===== config.mk =====
export PLATFORM = ihp-sg13g2
export DESIGN_NAME = mem_port_arbiter
export DESIGN_NICKNAME = d
export VERILOG_FILES = /design/src/rtl/mem_port_arbiter.sv
export SDC_FILE = /design/constraint.sdc
export NUM_CORES = 1
export LEC_CHECK = 0
export BUFFER_PORTS_ARGS = -buffer_cell sg13g2_buf_4
export CAP_MARGIN = 20
export CORE_ASPECT_RATIO = 0.75
export CORE_MARGIN = 17
export CORE_UTILIZATION = 46
export DETAILED_ROUTE_END_ITERATION = 10
export PLACE_DENSITY = 0.78
export SLEW_MARGIN = 10
export SYNTH_ARGS = -nofsm -noshare
export SYNTH_HDL_FRONTEND = slang
export SYNTH_SLANG_ARGS = --single-unit

===== constraint.sdc =====
create_clock -name clk -period 1.2 [get_ports clk]
set_clock_uncertainty 0.2 [all_clocks]
set_input_delay 0.24 -clock clk [delete_from_list [all_inputs] [get_ports clk]]
set_output_delay 0.24 -clock clk [all_outputs]
set_load 0.05 [all_outputs]

===== src/rtl/mem_port_arbiter.sv =====
// mem_port_arbiter
// Shares one single-port unified memory between instruction fetch (IF) and
// load/store (DM). Only one memory transaction is in flight at a time. The
// data side wins contention. A starvation counter forces fetch to win once
// it has been passed over STARVE_MAX times while pending.
//
// Ports
//   clk, rst                         clock, synchronous active-high reset
//   if_req, if_addr                  fetch request (level, held until if_done)
//   if_done, if_rdata                fetch completion pulse, registered word
//   dm_req, dm_we, dm_addr,
//   dm_wdata, dm_be                  load/store request (level, held until dm_done)
//   dm_done, dm_rdata                load/store completion pulse, load data
//   stall_if, stall_m                combinational stalls for the hazard unit
//   mem_req, mem_we, mem_addr,
//   mem_wdata, mem_be                registered memory request
//   mem_gnt, mem_rvalid, mem_rdata   memory accept / completion / read data
//
// state | meaning
// IDLE  | no transaction; arbitrate among unmasked requesters
// REQ   | mem_req driven, waiting for mem_gnt
// WAIT  | request accepted, waiting for mem_rvalid
module mem_port_arbiter #(
  parameter int AW         = 32,
  parameter int DW         = 32,
  parameter int STARVE_MAX = 4
) (
  input  logic            clk,
  input  logic            rst,
  input  logic            if_req,
  input  logic [AW-1:0]   if_addr,
  output logic            if_done,
  output logic [DW-1:0]   if_rdata,
  input  logic            dm_req,
  input  logic            dm_we,
  input  logic [AW-1:0]   dm_addr,
  input  logic [DW-1:0]   dm_wdata,
  input  logic [DW/8-1:0] dm_be,
  output logic            dm_done,
  output logic [DW-1:0]   dm_rdata,
  output logic            stall_if,
  output logic            stall_m,
  output logic            mem_req,
  output logic            mem_we,
  output logic [AW-1:0]   mem_addr,
  output logic [DW-1:0]   mem_wdata,
  output logic [DW/8-1:0] mem_be,
  input  logic            mem_gnt,
  input  logic            mem_rvalid,
  input  logic [DW-1:0]   mem_rdata
);

  localparam int CW = $clog2(STARVE_MAX + 1);

  typedef enum logic [1:0] {
    IDLE = 2'd0,
    REQ  = 2'd1,
    WAIT = 2'd2
  } arbStateE;

  arbStateE        state;
  arbStateE        stateNext;
  logic            ownerDm;
  logic [CW-1:0]   starveCnt;
  logic            ifLive;
  logic            dmLive;
  logic            starveFull;
  logic            pickDm;
  logic            pickIf;
  logic            finish;

  // A requester whose done pulse is high is still presenting the request it
  // just completed; ignore it for one cycle so it is not issued twice.
  assign ifLive     = if_req && !if_done;
  assign dmLive     = dm_req && !dm_done;
  assign starveFull = (starveCnt == CW'(STARVE_MAX));

  assign stall_if = if_req && !if_done;
  assign stall_m  = dm_req && !dm_done;

  always_ff @(posedge clk) begin
    if (rst) begin
      state <= IDLE;
    end else begin
      state <= stateNext;
    end
  end

  always_comb begin
    stateNext = state;
    pickDm    = 1'b0;
    pickIf    = 1'b0;
    finish    = 1'b0;
    case (state)
      IDLE: begin
        if (dmLive && !(ifLive && starveFull)) begin
          pickDm    = 1'b1;
          stateNext = REQ;
        end else if (ifLive) begin
          pickIf    = 1'b1;
          stateNext = REQ;
        end
      end
      REQ: begin
        // rvalid without gnt here is a stray response and is dropped
        if (mem_gnt) begin
          if (mem_rvalid) begin
            finish    = 1'b1;
            stateNext = IDLE;
          end else begin
            stateNext = WAIT;
          end
        end
      end
      WAIT: begin
        if (mem_rvalid) begin
          finish    = 1'b1;
          stateNext = IDLE;
        end
      end
      default: stateNext = IDLE;
    endcase
  end

  always_ff @(posedge clk) begin
    if (rst) begin
      ownerDm   <= 1'b0;
      starveCnt <= '0;
      mem_req   <= 1'b0;
      mem_we    <= 1'b0;
      mem_addr  <= '0;
      mem_wdata <= '0;
      mem_be    <= '0;
      if_done   <= 1'b0;
      dm_done   <= 1'b0;
      if_rdata  <= '0;
      dm_rdata  <= '0;
    end else begin
      if_done <= finish && !ownerDm;
      dm_done <= finish && ownerDm;

      if (pickDm) begin
        ownerDm   <= 1'b1;
        mem_req   <= 1'b1;
        mem_we    <= dm_we;
        mem_addr  <= dm_addr;
        mem_wdata <= dm_wdata;
        mem_be    <= dm_be;
      end else if (pickIf) begin
        ownerDm   <= 1'b0;
        mem_req   <= 1'b1;
        mem_we    <= 1'b0;
        mem_addr  <= if_addr;
        mem_wdata <= '0;
        mem_be    <= '1;
      end else if (state == REQ && mem_gnt) begin
        mem_req <= 1'b0;
      end

      // mem_we still holds the owner's direction while the transaction completes
      if (finish) begin
        if (ownerDm) begin
          dm_rdata <= mem_we ? '0 : mem_rdata;
        end else begin
          if_rdata <= mem_rdata;
        end
      end

      if (pickDm && ifLive && !starveFull) begin
        starveCnt <= starveCnt + CW'(1);
      end else if (pickIf) begin
        starveCnt <= '0;
      end
    end
  end

endmodule

==> flow_results.org, run 1 <==
** Global routing
- Entering global routing, the biggest net connects 17 pins.
- GRT Total Usage :: 16.0%
- The number of antenna violations at the first check in global routing came to 0.
- First-pass GRT wire length :: 71200 um
- The via count of the first global-routing pass was 8641.
- Summed over all layers, the global routing overflow is 0.

** STA
- The worst pin sits at a relative slew slack of 89.7%.
- Worst-Margin Slew :: 0.259 ns
- F_max :: 655 MHz
- The worst path uses 127% of the clock period.
- The hold violation total from the final report was 0.
- Final setup slack of the worst path :: -0.328 ns
- Setup total negative slack on the finished layout was measured at -23.75 ns.
- Pins Over Slew Limit :: 0
- Setup repair after global routing could not meet its margin everywhere.
- Number of max-fanout violations in the final report :: 1
- Total setup violations reported at the end of the flow :: 144
- Minimum clock period after layout :: 1.53 ns

** Die
- Across the placement rows, the number of tap cells is 0.
- The floorplan step defined a die boundary enclosing 39500 sq um.
- Num rows :: 37
- The initial utilization of the core area, before any placement, comes to 47.0%.
- 277 I/O pins were placed.
- The floorplan step set the die width to 224 um.
- Core outline area :: 26500 sq um
- The die is 177 um tall.

** Power and ir drop
- Static leakage power :: 0.486 uW
- Pwr Density :: 631 nW/um^2
- IR analysis of the VDD net gives a maximum drop of 56.0 mV.

** Final layout
- The top cell types in the final layout, fill and taps aside, are sg13g2_buf_4, sg13g2_tiehi, sg13g2_dlygate4sd3_1.
- Layout cell share with drive strength beyond 1 :: 42.8%
- Filler instances :: 494
- Relative to the synthesized area, the layout overhead comes to 96.7%.
- Area taken by multi-input logic gates :: 5070 sq um
- Sequential cell area :: 6980 sq um
- NumNets Final :: 1603
- Total inserted antenna cells :: 0
- Most frequent standard cell in the layout excluding fill and tap cells :: sg13g2_buf_4

** Clock tree
- In this run the deepest clock path goes through 3 buffers.
- TritonCTS created 49 clock buffers.
- The clock tree synthesis step divided the H-tree into 5 levels.
- Clock-pin transition on the worst setup and hold timing paths :: 0.03 ns
- The tree is rooted in a sg13g2_buf_8.
- Latest clock arrival within the worst-skew pair :: 0.37 ns
- TritonCTS sink count :: 142
- TritonCTS built the clock tree.

** Run status
- Result of the run :: finished with violations
- The checks that failed: max-fanout violations, negative setup slack.

** Run
- Number of max-capacitance violations reported :: 0

** Routing
- In the routed design, unresolved DRC markers number 0.
- Total Routed Length :: 58000 um
- After detailed routing, the average wire length per cell comes to 39.3 um.
- The detailed router put a total of 28200 um of wire on Metal2.
- Metal3 wirelength from detailed routing :: 21500 um
- First-pass detailed-route iteration total :: 5
- After detailed routing, the number of vias per cell comes to 6.42.
- Metal4 wire length :: 8180 um
- The routed layout has 9482 vias.
- Remaining number of nets flagged by the antenna check after routing :: 0
- The detailed router finished its first iteration with 1033 violations.

** Min path
- The worst hold path belongs to the class primary input to register.

** Worst setup path
- Traced cell by cell, the critical path runs through nand2b_2, buf_8, buf_1, buf_8, buf_8, buf_2, nor4_2, a22oi_1, o21ai_1.
- The setup path with the least slack is of type register to register.
- Data arrival time of the critical path :: 1.56 ns
- Slowest-stage cell, CP :: sg13g2_dfrbpq_2
- Biggest fanout along the worst timing path :: 8
- Family with the most delay on the worst path :: buffers and inverters
- Kind of start point of the critical path :: register
- Largest stage delay, worst path :: 0.19 ns
- Data required time of the worst path :: 1.23 ns
- The worst setup path is captured at a register.
- By instance count, the cell type seen most on the critical path is sg13g2_buf_8.
- The critical path contains buffers and inverters numbering 5 combined.

** Synthesis
- For this run, the number of Yosys warnings is 1.
- Flip-flop and latch count after synthesis :: 142
- Netlist Area Pre-Place :: 12500 sq um
- For this run, the leading register cell type out of synthesis is sg13g2_dfrbpq_1.
- Number of instances in the synthesized netlist :: 757
- A synthesized cell averages 16.5 sq um.
- The netlist uses 29 different library cells.
- Sequential elements use 55.8% of the synthesized area.

** Place
- Gpl congestion :: 0.589
- Setup Slack @ Placement :: -0.227 ns
- Port-buffer cells :: 276
- Detailed placer's ending HPWL :: 26700 um
==> through the flow <==
stage,instances,instance area [sq um],power (uW),utilization [%],hold WS [ns]
6_report,1477,24500,15500,92.4,0.0330
5_1_grt,1477,24500,15800,92.4,0.0331
4_1_cts,1467,23500,14800,88.6,0.00111
3_5_place_dp,1246,18300,8590,69.1,0.0889
3_3_place_gp,1246,18300,8560,69.1,0.0803
2_1_floorplan,898,13600,7770,-,0.0833
==> logic make-up after synthesis <==
group	Yosys count	synth area share, %
xor+xnor	1	0.117
buf+inv	175	11.0
simple gates	256	17.8
flops	142	55.8
compound gates	182	15.1
other cells	1	0.0583
==> timing repair <==
item                       in CTS  in global routing
setup endpoints to repair     136                179
pin swaps                      93                107
gates resized for setup       201                124
setup buffers                  25                 12
hold endpoints to repair      135                  0
hold buffers                  134                  0
==> sequential cells by signal (all words and copies together), names as in the netlist, 2 cells and up <==
register / flops
dm_rdata: 32
mem_be: 4
mem_wdata: 32
starveCnt: 3
mem_addr: 32
if_rdata: 32
state: 2
==> worst paths after layout <==
path | from | endpoint | slack, ns | cells after the start
worst max-delay path | if_done$_SDFF_PP0_ | mem_addr[10]$_SDFFE_PP0P_ | -0.33 | 9
worst min-delay path | if_addr[21] | mem_addr[21]$_SDFFE_PP0P_ | 0.03 | 5
worst max register to register | if_done$_SDFF_PP0_ | mem_addr[10]$_SDFFE_PP0P_ | -0.33 | 9
worst min register to register | dm_rdata[19]$_SDFFE_PP0P_ | dm_rdata[19]$_SDFFE_PP0P_ | 0.10 | 2
==> worst min-delay path: stages <==
cell	delay, ns
sg13g2_buf_4	0.06
sg13g2_inv_1	0.03
sg13g2_nor4_1	0.04
sg13g2_a22oi_1	0.10
sg13g2_o21ai_1	0.08
==> per-layer routing <==
metal,share of wire [%],vias up,track usage [%]
Metal5,0.20,-,0
Metal4,14,20,1.51
Metal3,37,939,21.4
Metal2,49,4594,44.4
Metal1,-,3929,-
==> where the power goes <==
part | total (uW) | internal [uW] | switching, uW
Sequential | 6860 | 6720 | 135
Combinational | 2560 | 1220 | 1350
Clock | 6050 | 4000 | 2050
==> cell type report <==
cell class	instances	area share (%)
sequential	142	28.5
multi-input combinational	439	20.7
clock inverter	14	0.311
tie	142	4.21
inverter	106	2.46
clock buffer	50	6.17
timing repair buffer	584	37.7
==> synth_stat cells (2+ instances only) <==
master           count  share of area [%]
sg13g2_a21o_1       36                3.7
sg13g2_a21oi_1      73                5.3
sg13g2_a21oi_2       3               0.35
sg13g2_a221oi_1      6               0.70
sg13g2_a22oi_1      31                2.7
sg13g2_buf_1        23                1.3
sg13g2_buf_16        3                1.1
sg13g2_buf_2        32                2.3
sg13g2_buf_4         6               0.70
sg13g2_buf_8         5               0.95
sg13g2_dfrbpq_1    142                 56
sg13g2_inv_1       106                4.6
sg13g2_nand2_1     102                5.9
sg13g2_nand2b_1      4               0.29
sg13g2_nand2b_2      2               0.23
sg13g2_nand3_1      33                2.4
sg13g2_nor2_1        4               0.23
sg13g2_nor2b_1      31                2.3
sg13g2_nor3_1       40                2.9
sg13g2_nor4_1       31                2.7
sg13g2_o21ai_1      33                2.4
sg13g2_or2_1         3               0.22
sg13g2_or3_1         2               0.20
(Power assumes the default switching activity.)
==> run 2: changes to the inputs <==
--- a/config.mk
+++ b/config.mk
@@ -12,6 +12,7 @@
 export CORE_UTILIZATION = 46
 export DETAILED_ROUTE_END_ITERATION = 10
 export PLACE_DENSITY = 0.78
+export SKIP_LAST_GASP = 1
 export SLEW_MARGIN = 10
 export SYNTH_ARGS = -nofsm -noshare
 export SYNTH_HDL_FRONTEND = slang
==> run 2 against run 1 <==
The run still ends with max-fanout violations, negative setup slack unresolved. Critical path depth decreased by 3. Routed wire length is 5.5% lower. Maximum frequency is 3.8% lower. Die area did not move. Flip-flop and latch count stayed put. Register-to-register slack lost 0.06 ns. Clock-buffer cell count stayed put. Largest cell class unchanged. Largest power group unchanged.
==> flow_results.org, run 2 (synthesis gave the netlist of run 1 again) <==
** Global routing
- The global router's overall resource usage is 16.1% (+0.029 points).
- The total grt overflow is 0 (unchanged).
- Maximum number of pins on one net before global-route repair :: 17 (unchanged)
- The number of antenna violations at the first check in global routing came to 0 (unchanged).
- The via count of the first global-routing pass came to 8800 (+1.8%).
- First-pass GRT wire length :: 71600 um (+0.62%)

** STA
- Total count of hold-check failures in the final report :: 0 (unchanged)
- The worst-case headroom to the max-slew limit came to 89.2% (-0.53 points).
- The setup violation total in the final timing report came to 146 (+1.4%).
- Minimum clock period after layout :: 1.59 ns (+0.0598 ns)
- Number of max-fanout violations in the final report :: 1 (unchanged)
- The number of max-slew violations in the final report was 0 (unchanged).
- The accumulated negative setup slack was -23.51 ns (+0.237 ns).
- The pin slew with the least headroom to its limit was 0.272 ns (+0.0134 ns).
- F_max :: 630 MHz (-3.8%)
- Final setup slack of the worst path :: -0.387 ns (-0.0598 ns)
- The share of the cycle needed by the critical path after routing was 132% (+5.0 points).
- RSZ-0062 raised after global routing :: yes

** Final layout
- The fill cell total of the finished layout was 516 (+4.5%).
- The library cell used most frequently in the layout, excluding fill and tap cells, is sg13g2_buf_4.
- The number of antenna cells inserted is 0 (unchanged).
- The final net count is 1608 (+0.31%).
- Area growth from synthesis to final layout :: 96.6% (about the same)
- The top cell types in the final layout, fill and taps aside, are sg13g2_buf_4, sg13g2_tiehi, sg13g2_dlygate4sd3_1.
- The share of post-route cells with drive strength above 1 was 42.0% (-0.75 points).
- Post-route cell area :: 24500 sq um (about the same)

** Power and ir drop
- The power per unit of standard cell area is 627 nW/um^2 (-0.68%).
- Worst IR drop on VDD :: 9.92 mV (-82%)
- Static leakage power :: 0.482 uW (-0.77%)
- The total power draw was 15400 uW (-0.75%).

** Routing
- Average wire per standard cell :: 37.0 um (-5.8%)
- Residual DRC :: 0 (unchanged)
- The routed via count divided by cell count is 6.29 (-2.0%).
- Remaining number of nets flagged by the antenna check after routing :: 0 (unchanged)
- Vias :: 9323 (-1.7%)
- The total detailed-routing wirelength was 54800 um (-5.5%).
- The DRC marker count from the first detailed-route iteration was 923 (-11%).
- The total iterations of the first detailed-routing run was 5 (unchanged).

** Run status
- Violations in the final reports :: max-fanout violations, negative setup slack
- The flow ran to the end, but the final reports show violations.

** Min path
- Path type of the worst min-delay path :: primary input to register

** Clock tree
- Number of buffers on the longest clock path :: 3 (unchanged)
- Clock buffers created by TritonCTS :: 49 (unchanged)
- The deepest level of the CTS H-tree was 5 (unchanged).
- The number of clock sinks is 142 (unchanged).
- Clock tree from TritonCTS :: built
- Clock-pin transition on the worst setup and hold timing paths :: 0.03 ns (about the same)
- Latest clock arrival within the worst-skew pair :: 0.37 ns (about the same)
- Clock tree synthesis selected as its root buffer the cell sg13g2_buf_8.

** Place
- Detailed placer's ending HPWL :: 26700 um (unchanged)
- The final weighted congestion in routability-driven placement was 0.589 (unchanged).
- The number of buffers inserted by port buffering is 276 (unchanged).
- The worst setup timing slack at the placement stage was -0.227 ns (unchanged).
- The cell area after placement came to 18300 sq um (unchanged).

** Die
- The floorplan core area is 26500 sq um (unchanged).
- The overall die height is 177 um (unchanged).
- DIE WIDTH :: 224 um (unchanged)
- The number of well taps was 0 (unchanged).
- The starting density of the core came to 47.0% (unchanged).
- The boundary pin count is 277 (unchanged).
- Num rows :: 37 (unchanged)
- Floorplan die area :: 39500 sq um (unchanged)

** Worst setup path
- Data arrival time of the critical path :: 1.61 ns (+0.05 ns)
- Biggest fanout along the worst timing path :: 8 (unchanged)
- The critical path goes through or2_1, buf_4, buf_2, nor4_1, a22oi_1, o21ai_1.
- Largest stage delay, worst path :: 0.24 ns (+0.05 ns)
- Critical path capture point type :: register
- On the critical path, the stage with the largest delay is an instance of sg13g2_nor4_1.
- The worst setup path is launched from a register.
- The critical path data required time is 1.22 ns (about the same).
- Type of the worst setup path :: register to register

** Run
- The number of max-cap violations came to 0 (unchanged).
run 2: cell count changes in the layout (fill, tap and decap cells not counted):
| cell | before | now |
|---|---|---|
| sg13g2_dfrbpq_2 | 14 | 10 |
| sg13g2_nor4_2 | 18 | 20 |
| sg13g2_buf_1 | 79 | 85 |
| sg13g2_nor3_1 | 30 | 33 |
| sg13g2_nand2_2 | 94 | 91 |
| sg13g2_nor3_2 | 11 | 8 |
| sg13g2_dfrbpq_1 | 128 | 132 |
| sg13g2_nand2_1 | 8 | 11 |
| sg13g2_buf_4 | 246 | 256 |
| sg13g2_buf_2 | 27 | 22 |
| sg13g2_nor4_1 | 13 | 11 |
| sg13g2_buf_8 | 117 | 111 |
run 2: worst paths after layout:
check	start	to	slack (ns)	depth (start not counted)
setup / recovery	state[0]$_SDFFE_PP0P_	mem_addr[17]$_SDFFE_PP0P_	-0.39	6
hold / removal	if_addr[21]	mem_addr[21]$_SDFFE_PP0P_	0.03	5
setup reg to reg	state[0]$_SDFFE_PP0P_	mem_addr[17]$_SDFFE_PP0P_	-0.39	6
hold reg to reg	dm_rdata[19]$_SDFFE_PP0P_	dm_rdata[19]$_SDFFE_PP0P_	0.10	2
run 2: timing repair:
item                                    CTS  global route
resized for setup                       198           113
endpoints found under the setup margin  136           172
hold buffers                            134             0
setup buffers                            25            17
hold endpoints to repair                135             0
pin swaps                                84            94
run 2: stage by stage:
stage	cells	utilization [%]	hold slack [ns]
after floorplan	898	-	0.0833
final	1482	92.4	0.0347
after CTS	1467	88.6	0.00111
after detailed placement	1246	69.1	0.0889
after global placement	1246	69.1	0.0803
after global routing	1482	92.4	0.0316
run 2: power by group:
part	internal, uW	switching (uW)
sequential	6720	129
clock	4000	1980
combinational	1210	1310
total	11900	3420
run 2: cell type report:
type / count / area (sq um) / area share [%]
Clock buffer: 50 / 1510 / 6.17
Sequential cell: 142 / 6970 / 28.5
Multi-Input combinational cell: 439 / 5060 / 20.7
Tie cell: 142 / 1030 / 4.21
Inverter: 106 / 602 / 2.46
Timing Repair Buffer: 589 / 9230 / 37.7
Clock inverter: 14 / 76.2 / 0.311
run 2: worst max-delay path: cells and delay by family, from the launching register on:
kind | cells | cell delay [ns]
simple gates | 2 | 0.44
compound gates | 2 | 0.28
buf+inv | 2 | 0.31
flops | 1 | 0.21
run 2: metal layers:
layer / GRT usage, % / routed length, um / share of wire (%)
Metal2: 43.5 / 26600 / 48
Metal3: 21.9 / 20700 / 38
Metal4: 1.69 / 7360 / 13
Metal5: 0.121 / 163 / 0.30
==> run 3: changes to the inputs <==
--- a/config.mk
+++ b/config.mk
@@ -5,8 +5,8 @@
 export SDC_FILE = /design/constraint.sdc
 export NUM_CORES = 1
 export LEC_CHECK = 0
+export ABC_AREA = 1
 export BUFFER_PORTS_ARGS = -buffer_cell sg13g2_buf_4
-export CAP_MARGIN = 20
 export CORE_ASPECT_RATIO = 0.75
 export CORE_MARGIN = 17
 export CORE_UTILIZATION = 46
==> run 3 against run 2 <==
The flow still finishes with violations (max-fanout violations, negative setup slack). Combinational power is 21% higher. Routed wire length up 6.7%. Critical path depth up 3. Clock-buffer cell count down 1. Synthesized area rose by 2.1%. Sequential power grew 0.6%. Setup slack improved by 0.0098 ns. Non-clock buffer count increased by 15. Register-to-register slack is essentially flat. Via count up 3.5%.
==> flow_results.org, run 3 <==
** Run status
- Result of the run :: finished with violations
- Violations in the final reports :: max-fanout violations, negative setup slack

** Worst setup path
- STA classifies the critical path endpoint as a register.
- The biggest fanout along the worst timing path came to 7 (-1).
- The number of cells on the worst reg-to-reg path came to 9 (+3).
- The critical path data required time came to 1.24 ns (+0.02 ns).
- In this design, the critical path's most frequently occurring cell is sg13g2_nand3_1.
- Data arrival time of the critical path :: 1.62 ns (about the same)
- Register-to-Register Setup Slack :: -0.38 ns (about the same)
- Capture instance of the worst register-to-register path :: mem_addr[20]$_SDFFE_PP0P_
- The worst register-to-register path begins at starveCnt[0]$_SDFFE_PP0P_.
- Slowest-stage cell, CP :: sg13g2_dfrbpq_1
- Kind of start point of the critical path :: register
- Type of the worst setup path :: register to register
- The largest incremental delay on the critical path was 0.20 ns (-0.04 ns).
- The critical path goes through nor2_1, nand3_1, buf_4, nand2_2, buf_1, nand3_1, nand2_1, nor2b_2, nor2b_1.

** Synthesis
- Among all flip-flop cells after synthesis, the most frequent one is sg13g2_dfrbpq_1.
- The register bit total from synthesis was 142 (unchanged).
- The synthesized area per cell came to 16.2 sq um (-1.6%).
- The count of different cell masters after synthesis was 26 (-10%).
- Part of the Yosys area used for sequential elements :: 54.7% (-1.1 points)
- The cell area after synthesis was 12700 sq um (+2.1%).
- Share of the synthesized area in the top cell type :: 54.7% (-1.1 points)
- Of all cell types, the one taking the most synthesized area is sg13g2_dfrbpq_1.
- Number of instances in the synthesized netlist :: 785 (+3.7%)
- Yosys attributes the largest share of cell area to sg13g2_dfrbpq_1, sg13g2_nor2b_1, sg13g2_nand2_1, sg13g2_nand4_1, sg13g2_nor2_1.
- The yosys synthesis warning count is 1 (unchanged).
- Cell types with the highest counts after synthesis :: sg13g2_nor2b_1, sg13g2_dfrbpq_1, sg13g2_nand2_1, sg13g2_nor2_1, sg13g2_nand4_1
- By instance count, the leading cell after synthesis is sg13g2_nor2b_1.

** Power and ir drop
- Internal Pwr Total :: 12300 uW (+2.9%)
- The power per unit of standard cell area was 636 nW/um^2 (+1.4%).
- Switching fraction of total power :: 23.0% (+0.72 points)
- Worst IR drop on VDD :: 8.70 mV (-12%)
- Static leakage power :: 0.491 uW (+1.8%)
- The clock share of power was 37.7% (-1.3 points).
- The total power draw was 15900 uW (+3.8%).
- The sequential group share of total power came to 43.2% (-1.4 points).
- Share of power burned in combinational logic :: 19.1% (+2.7 points)
- Switch Pwr :: 3670 uW (+7.2%)

** Min path
- Path type of the worst min-delay path :: primary input to register
- In this run the most critical hold path is launched from dm_addr[30].
- The cell count of the worst hold path is 5 (unchanged).
- Endpoint with the worst hold slack :: mem_addr[30]$_SDFFE_PP0P_

** Routing
- The DRC marker count from the first detailed-route iteration came to 1090 (+18%).
- Metal2 Wirelength :: 29100 um (+9.5%)
- The wire length per cell is 38.4 um (+3.9%).
- Vias :: 9648 (+3.5%)
- The DRC violation count after routing is 0 (unchanged).
- Metal3 wirelength from detailed routing :: 21700 um (+4.8%)
- The amount of wire on Metal4 after detailed routing is 7620 um (+3.5%).
- The routed via count divided by cell count came to 6.34 (+0.77%).
- The total iterations of the first detailed-routing run came to 5 (unchanged).
- The total detailed-routing wirelength was 58500 um (+6.7%).
- Remaining number of nets flagged by the antenna check after routing :: 0 (unchanged)

** Place
- Gpl congestion :: 0.546 (-7.3%)
- Post-place instance area :: 18800 sq um (+2.5%)
- Detailed placer's ending HPWL :: 27100 um (+1.7%)
- Port-buffer cells :: 276 (unchanged)
- The worst setup timing slack at the placement stage came to -0.391 ns (-0.165 ns).

** Clock tree
- The worst-case clock buffer depth is 3 (unchanged).
- Latest clock arrival within the worst-skew pair :: 0.37 ns (about the same)
- Clock buffers created by TritonCTS :: 49 (unchanged)
- The deepest level of the CTS H-tree is 5 (unchanged).
- Clock-pin transition on the worst setup and hold timing paths :: 0.03 ns (about the same)
- The number of clock sinks is 142 (unchanged).
- The tree is rooted in a sg13g2_buf_8.
- Clock tree from TritonCTS :: built

** Die
- Core outline area :: 26800 sq um (+1.0%)
- The number of standard-cell rows in the floorplan is 37 (unchanged).
- # IOs :: 277 (unchanged)
- Height of the chip :: 178 um (+0.83%)
- The starting density of the core was 47.5% (+0.49 points).
- The floorplan die width is 226 um (+0.87%).
- The number of well taps was 0 (unchanged).
- Floorplan die area :: 40200 sq um (+1.7%)

** Global routing
- First-pass GRT wire length :: 71400 um (-0.34%)
- Maximum number of pins on one net before global-route repair :: 17 (unchanged)
- The global router's overall resource usage was 15.9% (-0.19 points).
- Initial antenna violation count :: 0 (unchanged)
- Number of global-route vias before repair :: 8846 (+0.52%)
- GRT overflow :: 0 (unchanged)

** STA
- Worst-Margin Slew :: 0.230 ns (-0.0420 ns)
- Number of max-fanout violations in the final report :: 1 (unchanged)
- Pins Over Slew Limit :: 0 (unchanged)
- F_max :: 634 MHz (+0.62%)
- Total count of hold-check failures in the final report :: 0 (unchanged)
- The accumulated negative setup slack came to -27.09 ns (-3.58 ns).
- Final setup slack of the worst path :: -0.378 ns (+0.00978 ns)
- Minimum clock period after layout :: 1.58 ns (-0.00978 ns)
- Slew margin rel. :: 90.8% (+1.7 points)
- The setup violation total in the final timing report is 144 (-1.4%).
- Final period util :: 131% (-0.81 points)
- Setup repair after global routing could not meet its margin everywhere.

** Final layout
- The library cell used most frequently in the layout, excluding fill and tap cells, is sg13g2_buf_4.
- From synthesis to final layout, the design area changed by 97.2%.
- NumNets Final :: 1649 (+2.5%)
- The share of post-route cells with drive strength above 1 came to 39.3% (-2.7 points).
- Fin util :: 93.6% (+1.2 points)
- The finished layout cell area is 25100 sq um (+2.4%).
- Filler instances :: 464 (-10%)
- In the layout the commonest cells are sg13g2_buf_4, sg13g2_tiehi, sg13g2_dlygate4sd3_1.
- Total inserted antenna cells :: 0 (unchanged)

** Run
- The number of max-cap violations came to 0 (unchanged).
## run 3: cell count changes in the layout (fill, tap and decap cells not counted), sizes merged, moves of 35 or more
cell and change:
a21o -36, nor2 +66, inv -92, nor2b +127
nand4 +65, a21oi -64, nor3 -38, nand2 +35
## run 3: worst max-delay path by stage
stage                              startpoint                         end
floorplan                  if_done$_SDFF_PP0_  mem_wdata[26]$_SDFFE_PP0P_
global placement                       if_req   mem_addr[24]$_SDFFE_PP0P_
detailed placement                     if_req  mem_wdata[20]$_SDFFE_PP0P_
CTS                        dm_done$_SDFF_PP0_                     stall_m
global route        starveCnt[0]$_SDFFE_PP0P_   mem_addr[20]$_SDFFE_PP0P_
finish              starveCnt[0]$_SDFFE_PP0P_   mem_addr[20]$_SDFFE_PP0P_
## run 3: final cells by class
class	count	area, sq um	share of cell area, %
clock buffer	49	1500	6.00
clock inverter	14	76.2	0.304
multi-input combinational	557	5400	21.5
tie	142	1030	4.11
timing repair buffer	604	9990	39.8
inverter	14	103	0.413
sequential	142	6970	27.8
## run 3: worst max-delay path: cells and delay by family, from the launching register on
family        cells  cell delay, ns
buf+inv           2            0.27
simple gates      7            0.78
flops             1            0.20
## run 3: routing by layer
layer | up-vias | track usage (%) | share of wire, %
Metal4 | 20 | 1.97 | 13
Metal1 | 4057 | - | -
Metal2 | 4718 | 43.0 | 50
Metal3 | 853 | 21.4 | 37
Metal5 | - | 0 | 0.12
## run 3: cells by family after synthesis
logic type                after synthesis  share of synthesized area (%)
AOI/OAI and AO/OA                      83                           6.38
xor gates and xnor gates                2                          0.228
buffers and inverters                  85                           6.74
DFF                                   142                           54.7
other                                   1                         0.0571
and+or+nand+nor                       472                           31.9
## run 3: power by group through the flow
stage | Clock, uW | Sequential, uW | Combinational, uW
2_1_floorplan | 0 | 7240 | 691
3_3_place_gp | 0 | 6880 | 1920
3_5_place_dp | 0 | 6890 | 1950
4_1_cts | 5770 | 6840 | 2520
5_1_grt | 6190 | 6900 | 3150
6_report | 6010 | 6890 | 3050
## run 3: repair_timing
action / CTS / global route
pin swaps: 37 / 49
setup buffers: 39 / 23
setup endpoints to repair: 139 / 167
hold endpoints to repair: 140 / 0
gates cloned: 0 / 0
hold buffers: 135 / 0
gates resized for setup: 129 / 176
## run 3: through the flow
step,instances,hold WS [ns]
5_1_grt,1522,0.102
3_5_place_dp,1286,0.0937
6_report,1522,0.0936
4_1_cts,1508,0.00611
3_3_place_gp,1284,0.0908
2_1_floorplan,926,0.130
